Note: the PDK is modified. The flow below ran on IHP SG13G2 with a modified .lib file, in which the cells' delays, pin capacitances and power were randomly rescaled. The results are therefore not those of the original IHP SG13G2. The other PDK files (.lef, .gds, wire RC) are unchanged.

$ cat src/rtl/dp_tap_ctrl.sv
// IEEE 1149.1 TAP controller running entirely on iclk; tck/tms/tdi are oversampled as async data.
// Latency: tck pin rise to state change is SYNC_STAGES+1 iclk edges; strobes are 1-cycle pulses.
// Backpressure: none; tck phases must each last at least SYNC_STAGES+2 iclk cycles.
//
// Ports: iclk/resetn       clock, async active-low reset
//        tck/tms/tdi        raw JTAG pins (asynchronous to iclk)
//        tdo/tdo_en         serial out and driver enable, updated on tck falls
//        tdi_s              synchronised tdi for the IR/DR serial inputs
//        ir_so/dr_so        serial outputs of the IR and the selected DR
//        shift_*/clk_*/update_*  IR and DR control levels and strobes
//        tlr/tap_state      Test-Logic-Reset level and current state code
module dp_tap_ctrl #(
    parameter int SYNC_STAGES = 2
) (
    input  logic       iclk,
    input  logic       resetn,
    input  logic       tck,
    input  logic       tms,
    input  logic       tdi,
    output logic       tdo,
    output logic       tdo_en,
    output logic       tdi_s,
    input  logic       ir_so,
    input  logic       dr_so,
    output logic       shift_ir,
    output logic       clk_ir,
    output logic       update_ir,
    output logic       shift_dr,
    output logic       clk_dr,
    output logic       update_dr,
    output logic       tlr,
    output logic [3:0] tap_state
);

    typedef enum logic [3:0] {
        TLR    = 4'hF,
        RTI    = 4'hC,
        SEL_DR = 4'h7,
        CAP_DR = 4'h6,
        SH_DR  = 4'h2,
        EX1_DR = 4'h1,
        PAU_DR = 4'h3,
        EX2_DR = 4'h0,
        UPD_DR = 4'h5,
        SEL_IR = 4'h4,
        CAP_IR = 4'hE,
        SH_IR  = 4'hA,
        EX1_IR = 4'h9,
        PAU_IR = 4'hB,
        EX2_IR = 4'h8,
        UPD_IR = 4'hD
    } tap_state_e;

    tap_state_e state_q;
    tap_state_e state_d;

    logic [SYNC_STAGES-1:0] tck_sync;
    logic [SYNC_STAGES-1:0] tms_sync;
    logic [SYNC_STAGES-1:0] tdi_sync;
    logic                   tck_d;
    logic [SYNC_STAGES:0]   prime;
    logic                   sync_tck;
    logic                   sync_tms;
    logic                   armed;
    logic                   tck_rise;
    logic                   tck_fall;

    // All three pins go through identical chains so tms/tdi stay aligned with tck.
    always_ff @(posedge iclk or negedge resetn) begin
        if (!resetn) begin
            tck_sync <= '0;
            tms_sync <= '0;
            tdi_sync <= '0;
            tck_d    <= 1'b0;
            prime    <= '0;
        end else begin
            tck_sync <= {tck_sync[SYNC_STAGES-2:0], tck};
            tms_sync <= {tms_sync[SYNC_STAGES-2:0], tms};
            tdi_sync <= {tdi_sync[SYNC_STAGES-2:0], tdi};
            tck_d    <= sync_tck;
            prime    <= {prime[SYNC_STAGES-1:0], 1'b1};
        end
    end

    assign sync_tck = tck_sync[SYNC_STAGES-1];
    assign sync_tms = tms_sync[SYNC_STAGES-1];
    assign tdi_s    = tdi_sync[SYNC_STAGES-1];

    // The chains restart from 0 after reset, so a tck already high at release
    // would look like a rise. Edges are masked until the chain and tck_d both
    // hold real pin samples (SYNC_STAGES+1 cycles after release).
    assign armed    = prime[SYNC_STAGES];
    assign tck_rise = armed & sync_tck & ~tck_d;
    assign tck_fall = armed & ~sync_tck & tck_d;

    always_ff @(posedge iclk or negedge resetn) begin
        if (!resetn) begin
            state_q <= TLR;
        end else begin
            state_q <= state_d;
        end
    end

    always_comb begin
        state_d = state_q;
        if (tck_rise) begin
            case (state_q)
                TLR:     state_d = sync_tms ? TLR    : RTI;
                RTI:     state_d = sync_tms ? SEL_DR : RTI;
                SEL_DR:  state_d = sync_tms ? SEL_IR : CAP_DR;
                CAP_DR:  state_d = sync_tms ? EX1_DR : SH_DR;
                SH_DR:   state_d = sync_tms ? EX1_DR : SH_DR;
                EX1_DR:  state_d = sync_tms ? UPD_DR : PAU_DR;
                PAU_DR:  state_d = sync_tms ? EX2_DR : PAU_DR;
                EX2_DR:  state_d = sync_tms ? UPD_DR : SH_DR;
                UPD_DR:  state_d = sync_tms ? SEL_DR : RTI;
                SEL_IR:  state_d = sync_tms ? TLR    : CAP_IR;
                CAP_IR:  state_d = sync_tms ? EX1_IR : SH_IR;
                SH_IR:   state_d = sync_tms ? EX1_IR : SH_IR;
                EX1_IR:  state_d = sync_tms ? UPD_IR : PAU_IR;
                PAU_IR:  state_d = sync_tms ? EX2_IR : PAU_IR;
                EX2_IR:  state_d = sync_tms ? UPD_IR : SH_IR;
                UPD_IR:  state_d = sync_tms ? SEL_DR : RTI;
                default: state_d = TLR;
            endcase
        end
    end

    // Strobes look at the state held during the edge cycle, so a capture/shift
    // pulse is qualified by the state it belongs to, not the one it leads to.
    assign shift_ir  = (state_q == SH_IR);
    assign shift_dr  = (state_q == SH_DR);
    assign tlr       = (state_q == TLR);
    assign tap_state = state_q;
    assign clk_ir    = tck_rise & ((state_q == CAP_IR) | (state_q == SH_IR));
    assign clk_dr    = tck_rise & ((state_q == CAP_DR) | (state_q == SH_DR));
    assign update_ir = tck_fall & (state_q == UPD_IR);
    assign update_dr = tck_fall & (state_q == UPD_DR);

    // tdo changes on falling tck so the external debugger samples a stable bit
    // on the next rise; outside the shift states the last bit is held.
    always_ff @(posedge iclk or negedge resetn) begin
        if (!resetn) begin
            tdo    <= 1'b0;
            tdo_en <= 1'b0;
        end else if (tck_fall) begin
            if (state_q == SH_IR) begin
                tdo    <= ir_so;
                tdo_en <= 1'b1;
            end else if (state_q == SH_DR) begin
                tdo    <= dr_so;
                tdo_en <= 1'b1;
            end else begin
                tdo_en <= 1'b0;
            end
        end
    end

endmodule

$ cat config.mk
export PLATFORM = ihp-sg13g2
export DESIGN_NAME = dp_tap_ctrl
export DESIGN_NICKNAME = d
export VERILOG_FILES = /design/src/rtl/dp_tap_ctrl.sv
export SDC_FILE = /design/constraint.sdc
export NUM_CORES = 1
export LEC_CHECK = 0
export BUFFER_PORTS_ARGS = -buffer_cell sg13g2_buf_2
export CORE_AREA = 25 25 88 91
export DETAILED_ROUTE_END_ITERATION = 7
export DIE_AREA = 0 0 113 116
export GPL_ROUTABILITY_DRIVEN = 0
export LIB_FILES = /design/modified/sg13g2_stdcell_typ_1p20V_25C.lib
export PLACE_DENSITY = 0.65
export RECOVER_POWER = 25
export SYNTH_ARGS = -nofsm -noshare
export SYNTH_HDL_FRONTEND = slang
export SYNTH_SLANG_ARGS = --single-unit
$ cat constraint.sdc
create_clock -name iclk -period 3.1 [get_ports iclk]
set_clock_uncertainty 0.15 [all_clocks]
set_input_delay 0.31 -clock iclk [delete_from_list [all_inputs] [get_ports iclk]]
set_output_delay 0.31 -clock iclk [all_outputs]
set_load 0.03 [all_outputs]
$ cat ihp-sg13g2_excerpts/config.mk
# Excerpt of ihp-sg13g2/config.mk
# The design's config.mk overrides what is set with ?=.
export DONT_USE_CELLS += \
sg13g2_lgcp_1 \
sg13g2_sighold \
sg13g2_slgcp_1 \
sg13g2_dfrbp_2
export IO_PLACER_V ?= Metal2
export IO_PLACER_H ?= Metal3
export CORE_MARGIN ?= 17.5
export PLACE_DENSITY ?= 0.65
export MIN_ROUTING_LAYER    ?= Metal2
export MAX_ROUTING_LAYER    ?= Metal5
$ cat ihp-sg13g2_excerpts/tech.lef
# Excerpt of ihp-sg13g2/lef/sg13g2_tech.lef
LAYER Metal2
  TYPE ROUTING ;
  DIRECTION VERTICAL ;
  PITCH 0.48 ;
  WIDTH 0.20 ;
END Metal2
LAYER Metal3
  TYPE ROUTING ;
  DIRECTION HORIZONTAL ;
  PITCH 0.42 ;
  WIDTH 0.20 ;
END Metal3
LAYER Metal4
  TYPE ROUTING ;
  DIRECTION VERTICAL ;
  PITCH 0.48 ;
  WIDTH 0.20 ;
END Metal4
LAYER Metal5
  TYPE ROUTING ;
  DIRECTION HORIZONTAL ;
  PITCH 0.42 ;
  WIDTH 0.20 ;
END Metal5
# Excerpt of ihp-sg13g2/lef/sg13g2_stdcell.lef
SITE CoreSite
  CLASS CORE ;
  SIZE 0.48 BY 3.78 ;
END CoreSite
$ cat ihp-sg13g2_excerpts/setRC.tcl
# Excerpt of ihp-sg13g2/setRC.tcl
# kohm/um and pF/um, for estimates until the routed wires are extracted.
set_layer_rc -layer Metal2 -resistance 2.53519E-03 -capacitance 1.69121E-04
set_layer_rc -layer Metal3 -resistance 1.54329E-03 -capacitance 1.82832E-04
set_layer_rc -layer Metal4 -resistance 6.31424E-04 -capacitance 1.66454E-04
set_layer_rc -layer Metal5 -resistance 6.84051E-04 -capacitance 8.57431E-05
set_wire_rc -signal -resistance 2.07259E-03 -capacitance 1.73072E-04
set_wire_rc -clock -resistance 2.48603E-03 -capacitance 1.44812E-04
$ cat ihp-sg13g2_excerpts/modified/cells.lib
/* Modified .lib (not the original IHP SG13G2 values) */
/* Excerpt of the modified library that the flow read. It holds, for a selection of cell families,
   the type with the most instances after synthesis of run 1. It also covers part of the worst setup
   path after synthesis of run 1. Some of that path's arcs have their delay table, with only the
   index points near the path's slews and loads. The other tables are samples, cut to their first
   index points. Everything else is left out. */
/* /design/modified/sg13g2_stdcell_typ_1p20V_25C.lib (modified) */
library (sg13g2_stdcell_typ_1p20V_25C) {
  delay_model : table_lookup;
  capacitive_load_unit (1,pf);
  leakage_power_unit : "1pW";
  time_unit : "1ns";
  voltage_unit : "1V";
  nom_voltage : 1.2;
  power_lut_template (POWER_7x7ds1) {
    variable_1 : input_transition_time;
    variable_2 : total_output_net_capacitance;
  }
  lu_table_template (TIMING_DELAY_7x7ds1) {
    variable_1 : input_net_transition;
    variable_2 : total_output_net_capacitance;
  }
  power_lut_template (passive_POWER_7x1ds1) {
    variable_1 : input_transition_time;
  }
  cell (sg13g2_a21oi_1) {
    area : 9.072;
    cell_leakage_power : 115.622;
    pin (Y) {
      direction : "output";
      function : "!((A1*A2)+B1)";
      timing () {
        related_pin : "A1";
        timing_sense : negative_unate;
        timing_type : combinational;
        cell_rise (TIMING_DELAY_7x7ds1) {
          index_1 ("0.0186, 0.0966, 0.174");
          index_2 ("0.001, 0.0234, 0.039");
          values ( \
            "0.0473793, 0.18049, 0.271423", \
            "0.0733743, 0.213274, 0.304635", \
            "0.087604, 0.240837, 0.333361" \
          );
        }
      }
    }
    pin (A1) {
      direction : "input";
      capacitance : 0.00316462;
    }
    pin (A2) {
      direction : "input";
      capacitance : 0.00320196;
    }
    pin (B1) {
      direction : "input";
      capacitance : 0.0030222;
    }
  }
  cell (sg13g2_and2_1) {
    area : 9.072;
    cell_leakage_power : 235.313;
    pin (X) {
      direction : "output";
      function : "(A*B)";
      timing () {
        related_pin : "A";
        timing_sense : positive_unate;
        timing_type : combinational;
        cell_rise (TIMING_DELAY_7x7ds1) {
          index_1 ("0.0186, 0.0966");
          index_2 ("0.001, 0.0234");
          values ( \
            "0.0590048, 0.120223", \
            "0.0876536, 0.149738" \
          );
        }
      }
    }
    pin (A) {
      direction : "input";
      capacitance : 0.00376299;
    }
    pin (B) {
      direction : "input";
      capacitance : 0.00375346;
    }
  }
  cell (sg13g2_buf_2) {
    area : 9.072;
    cell_leakage_power : 226.931;
    pin (X) {
      direction : "output";
      function : "A";
      timing () {
        related_pin : "A";
        timing_sense : positive_unate;
        timing_type : combinational;
        cell_rise (TIMING_DELAY_7x7ds1) {
          index_1 ("0.0186, 0.0966, 0.174");
          index_2 ("0.001, 0.0468");
          values ( \
            "0.0476581, 0.107272", \
            "0.0794821, 0.140015", \
            "0.100073, 0.161865" \
          );
        }
      }
    }
    pin (A) {
      direction : "input";
      capacitance : 0.00254068;
    }
  }
  cell (sg13g2_dfrbpq_1) {
    area : 48.9888;
    cell_leakage_power : 847.457;
    pin (Q) {
      direction : "output";
      function : "IQ";
      timing () {
        related_pin : "CLK";
        timing_sense : non_unate;
        timing_type : rising_edge;
        cell_rise (TIMING_DELAY_7x7ds1) {
          index_1 ("0.0186, 0.0966, 0.174");
          index_2 ("0.001, 0.0234");
          values ( \
            "0.164128, 0.232634", \
            "0.203577, 0.272687", \
            "0.23053, 0.299513" \
          );
        }
      }
    }
    pin (CLK) {
      direction : "input";
      capacitance : 0.00365598;
      internal_power () {
        rise_power (passive_POWER_7x1ds1) {
          index_1 ("0.0186, 0.0966");
          values ( \
            "0.0209889, 0.0202549" \
          );
        }
      }
    }
    pin (D) {
      direction : "input";
      capacitance : 0.0018739;
    }
    pin (RESET_B) {
      direction : "input";
      capacitance : 0.00671439;
    }
    ff (IQ,IQN) {
      clear : "RESET_B'";
      clocked_on : "CLK";
      next_state : "D";
    }
  }
  cell (sg13g2_inv_1) {
    area : 5.4432;
    cell_leakage_power : 73.7137;
    pin (Y) {
      direction : "output";
      function : "!(A)";
      timing () {
        related_pin : "A";
        timing_sense : negative_unate;
        timing_type : combinational;
        cell_fall (TIMING_DELAY_7x7ds1) {
          index_1 ("0.0186, 0.0966");
          index_2 ("0.039, 0.0648");
          values ( \
            "0.130062, 0.199502", \
            "0.189688, 0.260665" \
          );
        }
      }
    }
    pin (A) {
      direction : "input";
      capacitance : 0.00367034;
    }
  }
  cell (sg13g2_nand2_1) {
    area : 7.2576;
    cell_leakage_power : 127.556;
    pin (Y) {
      direction : "output";
      function : "!(A*B)";
      timing () {
        related_pin : "A";
        timing_sense : negative_unate;
        timing_type : combinational;
        cell_rise (TIMING_DELAY_7x7ds1) {
          index_1 ("0.0186, 0.0966");
          index_2 ("0.001, 0.0234, 0.039");
          values ( \
            "0.0270344, 0.103364, 0.154814", \
            "0.0520097, 0.15412, 0.207406" \
          );
        }
      }
    }
    pin (A) {
      direction : "input";
      capacitance : 0.00352083;
    }
    pin (B) {
      direction : "input";
      capacitance : 0.00363331;
    }
  }
  cell (sg13g2_nor2_1) {
    area : 7.2576;
    cell_leakage_power : 139.311;
    pin (Y) {
      direction : "output";
      function : "!(A+B)";
      internal_power () {
        related_pin : "B";
        rise_power (POWER_7x7ds1) {
          index_1 ("0.0186, 0.0966");
          index_2 ("0.001, 0.0234");
          values ( \
            "0.00364995, 0.00433264", \
            "0.00351364, 0.00391876" \
          );
        }
      }
    }
    pin (A) {
      direction : "input";
      capacitance : 0.00364882;
    }
    pin (B) {
      direction : "input";
      capacitance : 0.00350287;
    }
  }
  cell (sg13g2_nor4_1) {
    area : 10.8864;
    pin (Y) {
      direction : "output";
      function : "!(A+B+C+D)";
      timing () {
        related_pin : "B";
        timing_sense : negative_unate;
        timing_type : combinational;
        cell_rise (TIMING_DELAY_7x7ds1) {
          index_1 ("0.0186, 0.0966, 0.174, 0.3294");
          index_2 ("0.0234, 0.039");
          values ( \
            "0.551611, 0.819145", \
            "0.589996, 0.858404", \
            "0.620662, 0.889632", \
            "0.679202, 0.949454" \
          );
        }
      }
    }
    pin (A) {
      direction : "input";
      capacitance : 0.0035841;
    }
    pin (B) {
      direction : "input";
      capacitance : 0.0036036;
    }
    pin (C) {
      direction : "input";
      capacitance : 0.0035668;
    }
    pin (D) {
      direction : "input";
      capacitance : 0.00339911;
    }
  }
  cell (sg13g2_o21ai_1) {
    area : 9.072;
    cell_leakage_power : 155.767;
    pin (Y) {
      direction : "output";
      function : "!((A1+A2)*B1)";
      timing () {
        related_pin : "A1";
        timing_sense : negative_unate;
        timing_type : combinational;
        cell_rise (TIMING_DELAY_7x7ds1) {
          index_1 ("0.0186, 0.0966");
          index_2 ("0.001, 0.0234, 0.039");
          values ( \
            "0.0561469, 0.187847, 0.278027", \
            "0.0800926, 0.215067, 0.305484" \
          );
        }
      }
      internal_power () {
        related_pin : "B1";
        rise_power (POWER_7x7ds1) {
          index_1 ("0.0186, 0.0966");
          index_2 ("0.001, 0.0234");
          values ( \
            "0.00327967, 0.00427422", \
            "0.00298266, 0.00381714" \
          );
        }
      }
    }
    pin (A1) {
      direction : "input";
      capacitance : 0.00448416;
    }
    pin (A2) {
      direction : "input";
      capacitance : 0.004443;
    }
    pin (B1) {
      direction : "input";
      capacitance : 0.00426881;
    }
  }
  cell (sg13g2_or3_1) {
    area : 12.7008;
    cell_leakage_power : 168.254;
    pin (X) {
      direction : "output";
      function : "(A+B+C)";
      timing () {
        related_pin : "A";
        timing_sense : positive_unate;
        timing_type : combinational;
        cell_rise (TIMING_DELAY_7x7ds1) {
          index_1 ("0.0186, 0.0966");
          index_2 ("0.001, 0.0234");
          values ( \
            "0.0568096, 0.116333", \
            "0.092789, 0.15266" \
          );
        }
      }
    }
    pin (A) {
      direction : "input";
      capacitance : 0.00293148;
    }
    pin (B) {
      direction : "input";
      capacitance : 0.00285622;
    }
    pin (C) {
      direction : "input";
      capacitance : 0.00271548;
    }
  }
  cell (sg13g2_tiehi) {
    area : 7.2576;
    cell_leakage_power : 80.7119;
    pin (L_HI) {
      direction : "output";
      function : "1";
    }
  }
}
# results with the modified .lib
Word level (Yosys, flattened, before mapping) --
Index checks and enable logic that the tools add are counted.
Operators by class: eq/ne operators 15, $add $sub $neg 0, $lt $le $gt $ge 0, reductions and logical operators 6, multiply operators 0, shift operators 0, bitwise operators 12, multiplexer cells 17, divide/modulo/power cells 0
Operators with widths (count):
- 4-bit one-hot mux with 12 select lines | 1
- 4-bit == test, second input constant | 8
- 4-bit by 3-bit == test with 1-bit output, second input constant | 4
- 2-bit two-way mux | 6
- 3-bit two-way mux | 4
- 1-bit bitwise AND | 8
- 4-bit by 2-bit == test with 1-bit output, second input constant | 2
- 1-bit two-way mux | 5
- 4-bit by 1-bit == test with 1-bit output, second input constant | 1
- 4-bit zero test | 1
- 4-bit two-way mux | 1
- 2-bit OR reduction | 2
- 3-bit OR reduction | 1
- 1-bit inverter | 2
- 1-bit bitwise OR | 2
- 2-bit AND reduction | 1
- 2-bit nonzero test | 1
Storage, ports and cells: output and inout port bits 14, word-level logic and storage cells 58, RAM bits 0, bits in latches 0, memories kept 0, bits in read-only memories 0, register bits 16

Longest topological paths before layout --
Gate-level depths: netlist of run 1.
depth after elaboration 4, depth in mapped cells 5

Worst setup path after synthesis of run 1 --
Ideal clock, no wire load.
path kind register to output, start point register state_q[0], in the netlist tap_state[0], end point output port clk_ir, arrival time 1.140 ns, required time 2.640 ns, cell stages (with the launch flop) 4, setup slack 1.500 ns, cell sequence dfrbpq_1 -> buf_2 -> inv_1 -> nor4_1
Between the ends: longest elaborated chain between the ends 3, elaborated cells on any way between the ends 4, those cells by class eq/ne (2); bitwise (2)
Ends and longest elaborated chain:
- from (decl) | RTL line 54 | tap_state_e state_q;
- from (signal assigned) | RTL line 100 | state_q <= state_d;
- 4-bit == test | RTL line 135 | assign clk_ir = tck_rise & ((state_q == CAP_IR) | (state_q == SH_IR));
- 1-bit bitwise OR (*) | RTL line 135
- 1-bit bitwise AND (*) | RTL line 135
- to (decl) | RTL line 26 | output logic clk_ir,
Mark *: on every way between the ends. The rest lies on a longest branch, timed or not.

Worst setup path in the final report of run 1 --
start point register state_q[1], in the netlist tap_state[1], end point output port update_ir
Between the ends: longest elaborated chain between the ends 2
Ends and longest elaborated chain:
- 4-bit == test | RTL line 137 | assign update_ir = tck_fall & (state_q == UPD_IR);
- 1-bit bitwise AND | RTL line 137
- to (decl) | RTL line 27 | output logic update_ir,
No other way between the ends.

The excerpt's cells in the synthesized netlist of run 1 --
Cells by type:
- dfrbpq_1 | count 16, area 783.8 um^2
- o21ai_1 | count 10, area 90.7 um^2
- nor2_1 | count 6, area 43.5 um^2
- inv_1 | count 5, area 27.2 um^2
- nand2_1 | count 4, area 29.0 um^2
- a21oi_1 | count 3, area 27.2 um^2
- and2_1 | count 3, area 27.2 um^2
- buf_2 | count 3, area 27.2 um^2
- or3_1 | count 1, area 12.7 um^2
- nor4_1 | count 1, area 10.9 um^2
- tiehi | count 1, area 7.3 um^2
- types not in the excerpt (9) | count 16, area 179.6 um^2
- all cells | count 69, area 1266.5 um^2

Cell delays on the worst setup path before layout of run 1 --
Ideal clock, no wire load.
Start of the path: path kind register to output, clock arrival at the launching flip-flop 0.0000 ns
Arc by arc:
- dfrbpq_1 | pins CLK -> Q, edges rise -> rise, slew at the input 0.0000 ns, fanout 1, load capacitance 0.0026 pF, cell delay 0.1596 ns, output arrival 0.1596 ns
- buf_2 | pins A -> X, edges rise -> rise, slew at the input 0.0244 ns, fanout 8, load capacitance 0.0295 pF, cell delay 0.0872 ns, output arrival 0.2468 ns
- inv_1 | pins A -> Y, edges rise -> fall, slew at the input 0.0600 ns, fanout 4, load capacitance 0.0401 pF, cell delay 0.1646 ns, output arrival 0.4114 ns
- nor4_1 | pins B -> Y, edges fall -> rise, slew at the input 0.1581 ns, fanout 1, load capacitance 0.0300 pF, cell delay 0.7281 ns, output arrival 1.1395 ns
At the end point: arrival time 1.1395 ns, required time 2.6400 ns, setup slack 1.5005 ns

# results with the modified .lib
==> results.txt, run 1 <==
The run finished with clean final reports. The portion of the post-synthesis area used by sequential elements is 0.619. The latest clock arrival within the worst-skew pair came out at 0.16 ns.

The final wirelength came out at 2300 um. The instance count of the mapped netlist came out at 69. The top cell type's share of synthesized area came out at 0.619. Hold is met by 0.0476 ns. The CTS tree is done. The number of endpoints with negative hold slack in the final report was 0. The commonest cells after synthesis are sg13g2_dfrbpq_1, sg13g2_o21ai_1, sg13g2_nor2_1, sg13g2_inv_1. The placeable core region is 4010 um^2. The via count of the first global-routing pass is 579. The share of total power in sequential cells is 0.689. The share of layout cells above drive strength 1 is 0.266.

The ratio of total power to cell area came out at 615 nW/um^2. Walking the worst path, the cells encountered are buf_1 -> nand2b_1 -> nor3_1 -> and2_1 -> buf_2. The count of cells resized by post-cts repair came out at 0. The number of buffers and inverters on the critical path is 2.

The routing usage on Metal3 is 0.0451. The footprint of the multi-input gates came out at 392 um^2. The first-pass GRT wire length came out at 3690 um.

The path class of the tightest hold or removal check is reg -> reg. Data arrives at the worst endpoint at 1.16 ns. The ratio of final minimum period to clock period came out at 0.522. The type of destination of the critical path is an output port. The repair_antennas step left the layout with diodes totalling 0. The detailed placement HPWL is roughly 1800 um. The level count of the clock H-tree came out at 2. The count of final max-slew check failures came out at 0. The number of vias per cell is ~5.7. The max-fanout violation count is 0. The shortest period the worst path allows came out at 1.62 ns. The most used flip-flop cell after synthesis is sg13g2_dfrbpq_1.

The area taken by flip-flops and latches came out at 784 um^2. The routed length per instance came out at 24.5 um. The critical path required time is between 2 and 3 ns.

The max-cap violation count came out at 0. For this run, the top clock speed supported by timing is 618 MHz. After synthesis the cells add up to 1270 um^2. The clock-pin slew of the registers on the worst-case setup and hold paths is 0.05 ns. In this run the count of I/O pins placed on the die edge is 21. STA classifies the critical path startpoint as a flop. The floorplan step defined a die boundary enclosing 13100 um^2.

The number of DRC markers after the initial detailed-route iteration came out at 18. The post-CTS setup buffer count is 0. The net count after synthesis is 76. Compared with the post-synthesis result, the final layout area differs by 16.2%. The power share of the clock group is 0.121. Buffers inserted during clock tree synthesis total 5. On the critical path, the stage with the largest delay is an instance of sg13g2_nor3_1.

The average instance in the mapped netlist occupies 18.4 um^2. The switching power as a share of total power is 0.190. The deepest clock path buffer count came out at 2. The analysis attributes to net switching a power of 172 uW. The count of input and output buffers is 20. The worst-case vdd ir drop is 2.39 mV. The total via count after detailed routing is between 500 and 600. The total overflow left after global routing is 0. At the pin with the least slew margin, the transition time is 0.248 ns. The maximum number of pins on one net before global-route repair came out at 9. The TritonCTS sink count came out at 16.

Among cell families on the critical path, the largest total delay comes from simple AND/OR/NAND/NOR gates. The most common cell in the synthesized netlist is sg13g2_dfrbpq_1. The number of buffers added to fix hold violations after cts came out at 0.

The synthesized netlist contains 20 unique library cells. The number of antenna-violating nets in the routed design is 0. The number of filler instances in the final layout is 261. The width of the die is 113 um. The initial antenna violation count is 0. The remaining design rule violation count came out at 0. The design internal power is roughly 730 uW. The number of warnings reported in the yosys synthesis log came out at 1. The Metal4 layer usage reported by global route is 0. Sorting the synthesized cells by area gives the leading types as sg13g2_dfrbpq_1, sg13g2_o21ai_1, sg13g2_nor2_1, sg13g2_nor3_1, sg13g2_buf_4. Setup repair after global routing left no endpoint under its margin.

The height of the chip came out at 116 um. The final layout contains 103 nets. The worst stage delay on the critical path came out at 0.24 ns. The most used routing layer in global routing is Metal2. The flow inserted 0 tap cells. By startpoint and endpoint, the worst setup path is classified as reg -> out. The total of endpoints with negative setup slack in the final report came out at 0. The synthesized design contains 16 register bits. The cell leakage power came out at 0.229 uW.

The starting density of the core is 0.316. The total global routing track utilization is 0.0265. Of the total power, combinational logic draws 0.190. The maximum fanout along the worst path is 7.

The cell type contributing the most total cell area after synthesis is sg13g2_dfrbpq_1. The relative max-transition margin is 0.901. The first TritonRoute pass finished after 4 iterations. For this run, global-route usage on Metal2 was measured as 0.0622. The tree is rooted in a sg13g2_buf_2.

The setup total negative slack came out at 0 ns. In this run the core area contains 17 standard-cell rows.
cells in the final DEF (no fill, tap or decap), types with 2 or more instances in the layout:
cell type	instances
sg13g2_a21oi_1	3
sg13g2_nand2_1	4
sg13g2_nand3_1	3
sg13g2_nand3b_1	2
sg13g2_nor3_1	4
sg13g2_inv_1	5
sg13g2_o21ai_1	10
sg13g2_dfrbpq_1	16
sg13g2_nor2_1	6
sg13g2_buf_2	24
sg13g2_and2_1	3
sg13g2_buf_1	6
routing by layer:
layer / part of all wire / vias to the layer above / wire, um
Metal1: - / 294 / -
Metal2: 0.53 / 235 / 1220
Metal3: 0.46 / 6 / 1070
Metal4: 0.0048 / 0 / 11
Metal5: 0 / - / 0
registers in the layout (all words and copies together), names as in the netlist:
| name | count |
|---|---|
| tck_sync | 2 |
| tap_state | 4 |
| prime | 3 |
| tdo_en | 1 |
| tck_d | 1 |
| tdi_sync | 2 |
| tms_sync | 2 |
| tdo | 1 |
worst reg2reg max path: stages, from the launching register on:
cell and delay [ns]:
sg13g2_dfrbpq_1 0.23, sg13g2_nand3b_1 0.20, sg13g2_buf_1 0.17, sg13g2_nor2_1 0.17, sg13g2_nand3_1 0.14, sg13g2_o21ai_1 0.05
cells by family after synthesis:
family / synth area share
and+or+nand+nor: 0.195
DFF: 0.619
AOI/OAI and AO/OA: 0.115
buffers and inverters: 0.0659
other: 0.00573
per-stage QoR:
stage	std cells	total power, uW	util	cell area [um^2]	setup slack, ns
detailed placement	89	804	0.356	1430	1.65
global route	94	937	0.367	1470	1.28
floorplan	69	756	-	1270	1.50
finish	94	905	0.367	1470	1.48
global placement	89	802	0.356	1430	1.67
CTS	94	910	0.367	1470	1.47
final cells by class:
class | count | area share
Tie cell | 1 | 0.00493
Inverter | 5 | 0.0185
Sequential cell | 16 | 0.533
Timing Repair Buffer | 25 | 0.147
Clock buffer | 5 | 0.0308
Multi-Input combinational cell | 42 | 0.266
power by group through the flow:
stage / Combinational (uW) / Clock (uW) / Sequential [uW]
after floorplan: 135 / 0 / 622
after global placement: 173 / 0 / 629
after detailed placement: 173 / 0 / 631
after CTS: 175 / 112 / 623
after global routing: 188 / 121 / 628
final: 172 / 109 / 624
final timing paths:
path / start / endpoint / slack (ns) / cells past startpoint
worst max-delay path: tap_state[1] / update_ir / 1.48 / 5
worst min-delay path: tck_sync[0] / tck_sync[1] / 0.05 / 0
worst max register to register: tck_sync[1] / tap_state[3] / 1.86 / 5
worst min register to register: tck_sync[0] / tck_sync[1] / 0.05 / 0
max in group asynchronous: resetn / tck_sync[0] / 2.08 / 3
min in group asynchronous: resetn / tdi_sync[1] / 0.21 / 1
No activity file was read; power rests on OpenSTA's default activity.
==> run 2: changes to the inputs <==
Clock period 3.1 ns to 1.5 ns, I/O delays scaled along.
# results with the modified .lib
==> run 2 against run 1 <==
  * Clock power rose by 100%
  * Worst hold slack improved by 0.0081 ns
  * Setup slack got worse by 1.4 ns
  * Combinational power rose by 110%
  * Routed wire length rose by 0.78%
  * Cell area rose by 3.8%
  * Non-clock buffer count rose by 4
  * Largest power group unchanged
  * Critical path depth fell by 1
  * Clock-buffer cell count did not move
  * Final cell count rose by 4.3%
  * Sequential cell count did not move
  * Utilization rose by 1.4 points
==> results.txt, run 2 (synthesis gave the netlist of run 1 again) <==
The remaining design rule violation count came out at 0. The maximum number of pins on one net before global-route repair came out at 9. The first global-routing pass estimated approximately 3500 um of wire. Dividing the detail-routed wire length by the instance count gives 23.7 um. The number of buffers added by the clock tree synthesis step is 5. The arrival time reported for the critical path endpoint came out at 1.10 ns. The flow ran to the end, and the final reports show no timing, DRC or antenna violations. The worst setup path is captured at an output port. The tree is rooted in a sg13g2_buf_2. The diode insertion count for antenna repair is 0. Dividing total power by cell area gives a power density of 1230 nW/um^2. The path class of the tightest hold or removal check is reg -> reg.

The pre-antenna-repair detailed-routing pass consisted of 4 iterations. For this design, the sink count on the clock tree is 16. Once layout is complete, the utilization of the core stands at 0.381. The number of antenna-violating nets in the routed design is 0. Setup repair after global routing left no endpoint under its margin. The total via count after detailed routing is 569. The tool flagged a number of max-cap violations equal to 0.

The total of endpoints with negative setup slack in the final report came out at 0. The max-fanout violation count was 0. From bottom edge to top edge, the die measures 116 um. The shortest period the worst path allows came out at 1.40 ns. The deepest clock path buffer count is 2.

The design received a total of 0 well taps at floorplan. The kind of critical path is reg -> out. The area taken by flip-flops and latches is 784 um^2. The number of endpoints with negative hold slack in the final report was 0. The critical path required time came out at between 1 and 1.5 ns. Summed over all cells, the static leakage comes to between 0.2 and 0.25 uW. Counting the fill cells in the layout gives between 200 and 300. The share of layout cells above drive strength 1 is 0.255.

The via count of the first global-routing pass was between 500 and 600. In the layout the commonest cells are sg13g2_buf_2, sg13g2_dfrbpq_1, sg13g2_o21ai_1. The width of the die is ~110 um. Buffers placed on the I/O ports in this run total 20. Pin placement for this block handled 21 I/O pins.

The ratio of final minimum period to clock period came out at 0.936. The latest clock arrival within the worst-skew pair is 0.15 ns. The maximum fanout along the worst path came out at 4. The final net count came out at 107. In the global route stage, overall resource usage came out at 0.0250. The die covers 13100 um^2.

The area growth from synthesis to layout is 20.6%. TritonCTS built the clock tree. The count of final max-slew check failures is 0. The post-CTS setup buffer count is 0.

The core region is about 4000 um^2. The H-tree was split into 2 levels. The highest achievable clock rate came out at 712 MHz. The number of vias per cell came out at 5.81.

The number of DRC markers after the initial detailed-route iteration came out at 25. The worst hold margin came out at approximately 0.056 ns. The relative max-transition margin is 0.892. The aggregate global routing overflow came out at 0. The number of flip-flops under the largest register name is 4. The footprint of the multi-input gates is about 390 um^2. The most common cell after layout, fill and taps aside is sg13g2_buf_2.

The setup total negative slack came out at 0 ns. At the pin with the least slew margin, the transition time is 0.272 ns. The clock-pin slew of the registers on the worst-case setup and hold paths came out at ~0.050 ns. Detailed placement ended at an HPWL of 1850 um. For this configuration, the core starts out at a cell density of 0.316.

The initial antenna violation count came out at 0. Row generation in the floorplan step produced 17 rows. The final wirelength came out at roughly 2300 um.

STA classifies the critical path startpoint as a flop. The worst-case vdd ir drop came out at 5.14 mV.
## run 2: cell count changes in the layout (fill, tap and decap cells not counted), sizes merged
cell	before	now
buf	30	31
dlygate4sd3	0	3
## run 2: layout make-up
class | instances | share of cell area
Tie cell | 1 | 0.00475
Timing Repair Buffer | 29 | 0.178
Inverter | 5 | 0.0178
Sequential cell | 16 | 0.513
Multi-Input combinational cell | 42 | 0.257
Clock buffer | 5 | 0.0297
## run 2: path summary, 6_finish.rpt
kind | start | endpoint | slack, ns | cells past startpoint
min reg2reg | tms_sync[0] | tms_sync[1] | 0.06 | 0
max in group asynchronous | resetn | tms_sync[1] | 0.85 | 2
min | tms_sync[0] | tms_sync[1] | 0.06 | 0
max reg2reg | tck_sync[1] | tap_state[3] | 0.29 | 4
min in group asynchronous | resetn | prime[1] | 0.12 | 1
max | tck_sync[1] | update_ir | 0.1 | 4
## run 2: worst max-delay path: stages (launching register included)
cell             delay (ns)
sg13g2_dfrbpq_1        0.21
sg13g2_nand3b_1        0.23
sg13g2_nor3_1          0.29
sg13g2_and2_1          0.13
sg13g2_buf_2           0.09
## run 2: power by group
group / switching (uW) / total, uW / internal (uW)
combinational: 204 / 367 / 164
clock: 99.7 / 220 / 120
sequential: 48.6 / 1290 / 1240
## run 2: per-stage QoR
step / power (uW) / worst slack (ns) / instance area, um^2 / cells
floorplan: 1560 / 0.0605 / 1270 / 69
finish: 1880 / 0.0956 / 1530 / 98
global placement: 1660 / 0.312 / 1440 / 90
global route: 1930 / 0.00554 / 1530 / 98
detailed placement: 1660 / 0.259 / 1440 / 90
CTS: 1880 / 0.0787 / 1530 / 98
## run 2: what timing repair did
item / CTS / global route
setup endpoints to repair: 0 / 0
gates resized for setup: 0 / 0
hold endpoints to repair: 3 / 0
hold buffers: 3 / 0
## run 2: metal layers
| layer | up-vias | global-route usage | wire, um |
|---|---|---|---|
| Metal1 | 303 | - | - |
| Metal2 | 257 | 0.0573 | 1200 |
| Metal3 | 9 | 0.0440 | 1110 |
| Metal4 | 0 | 0 | 15 |
| Metal5 | - | 0 | 0 |
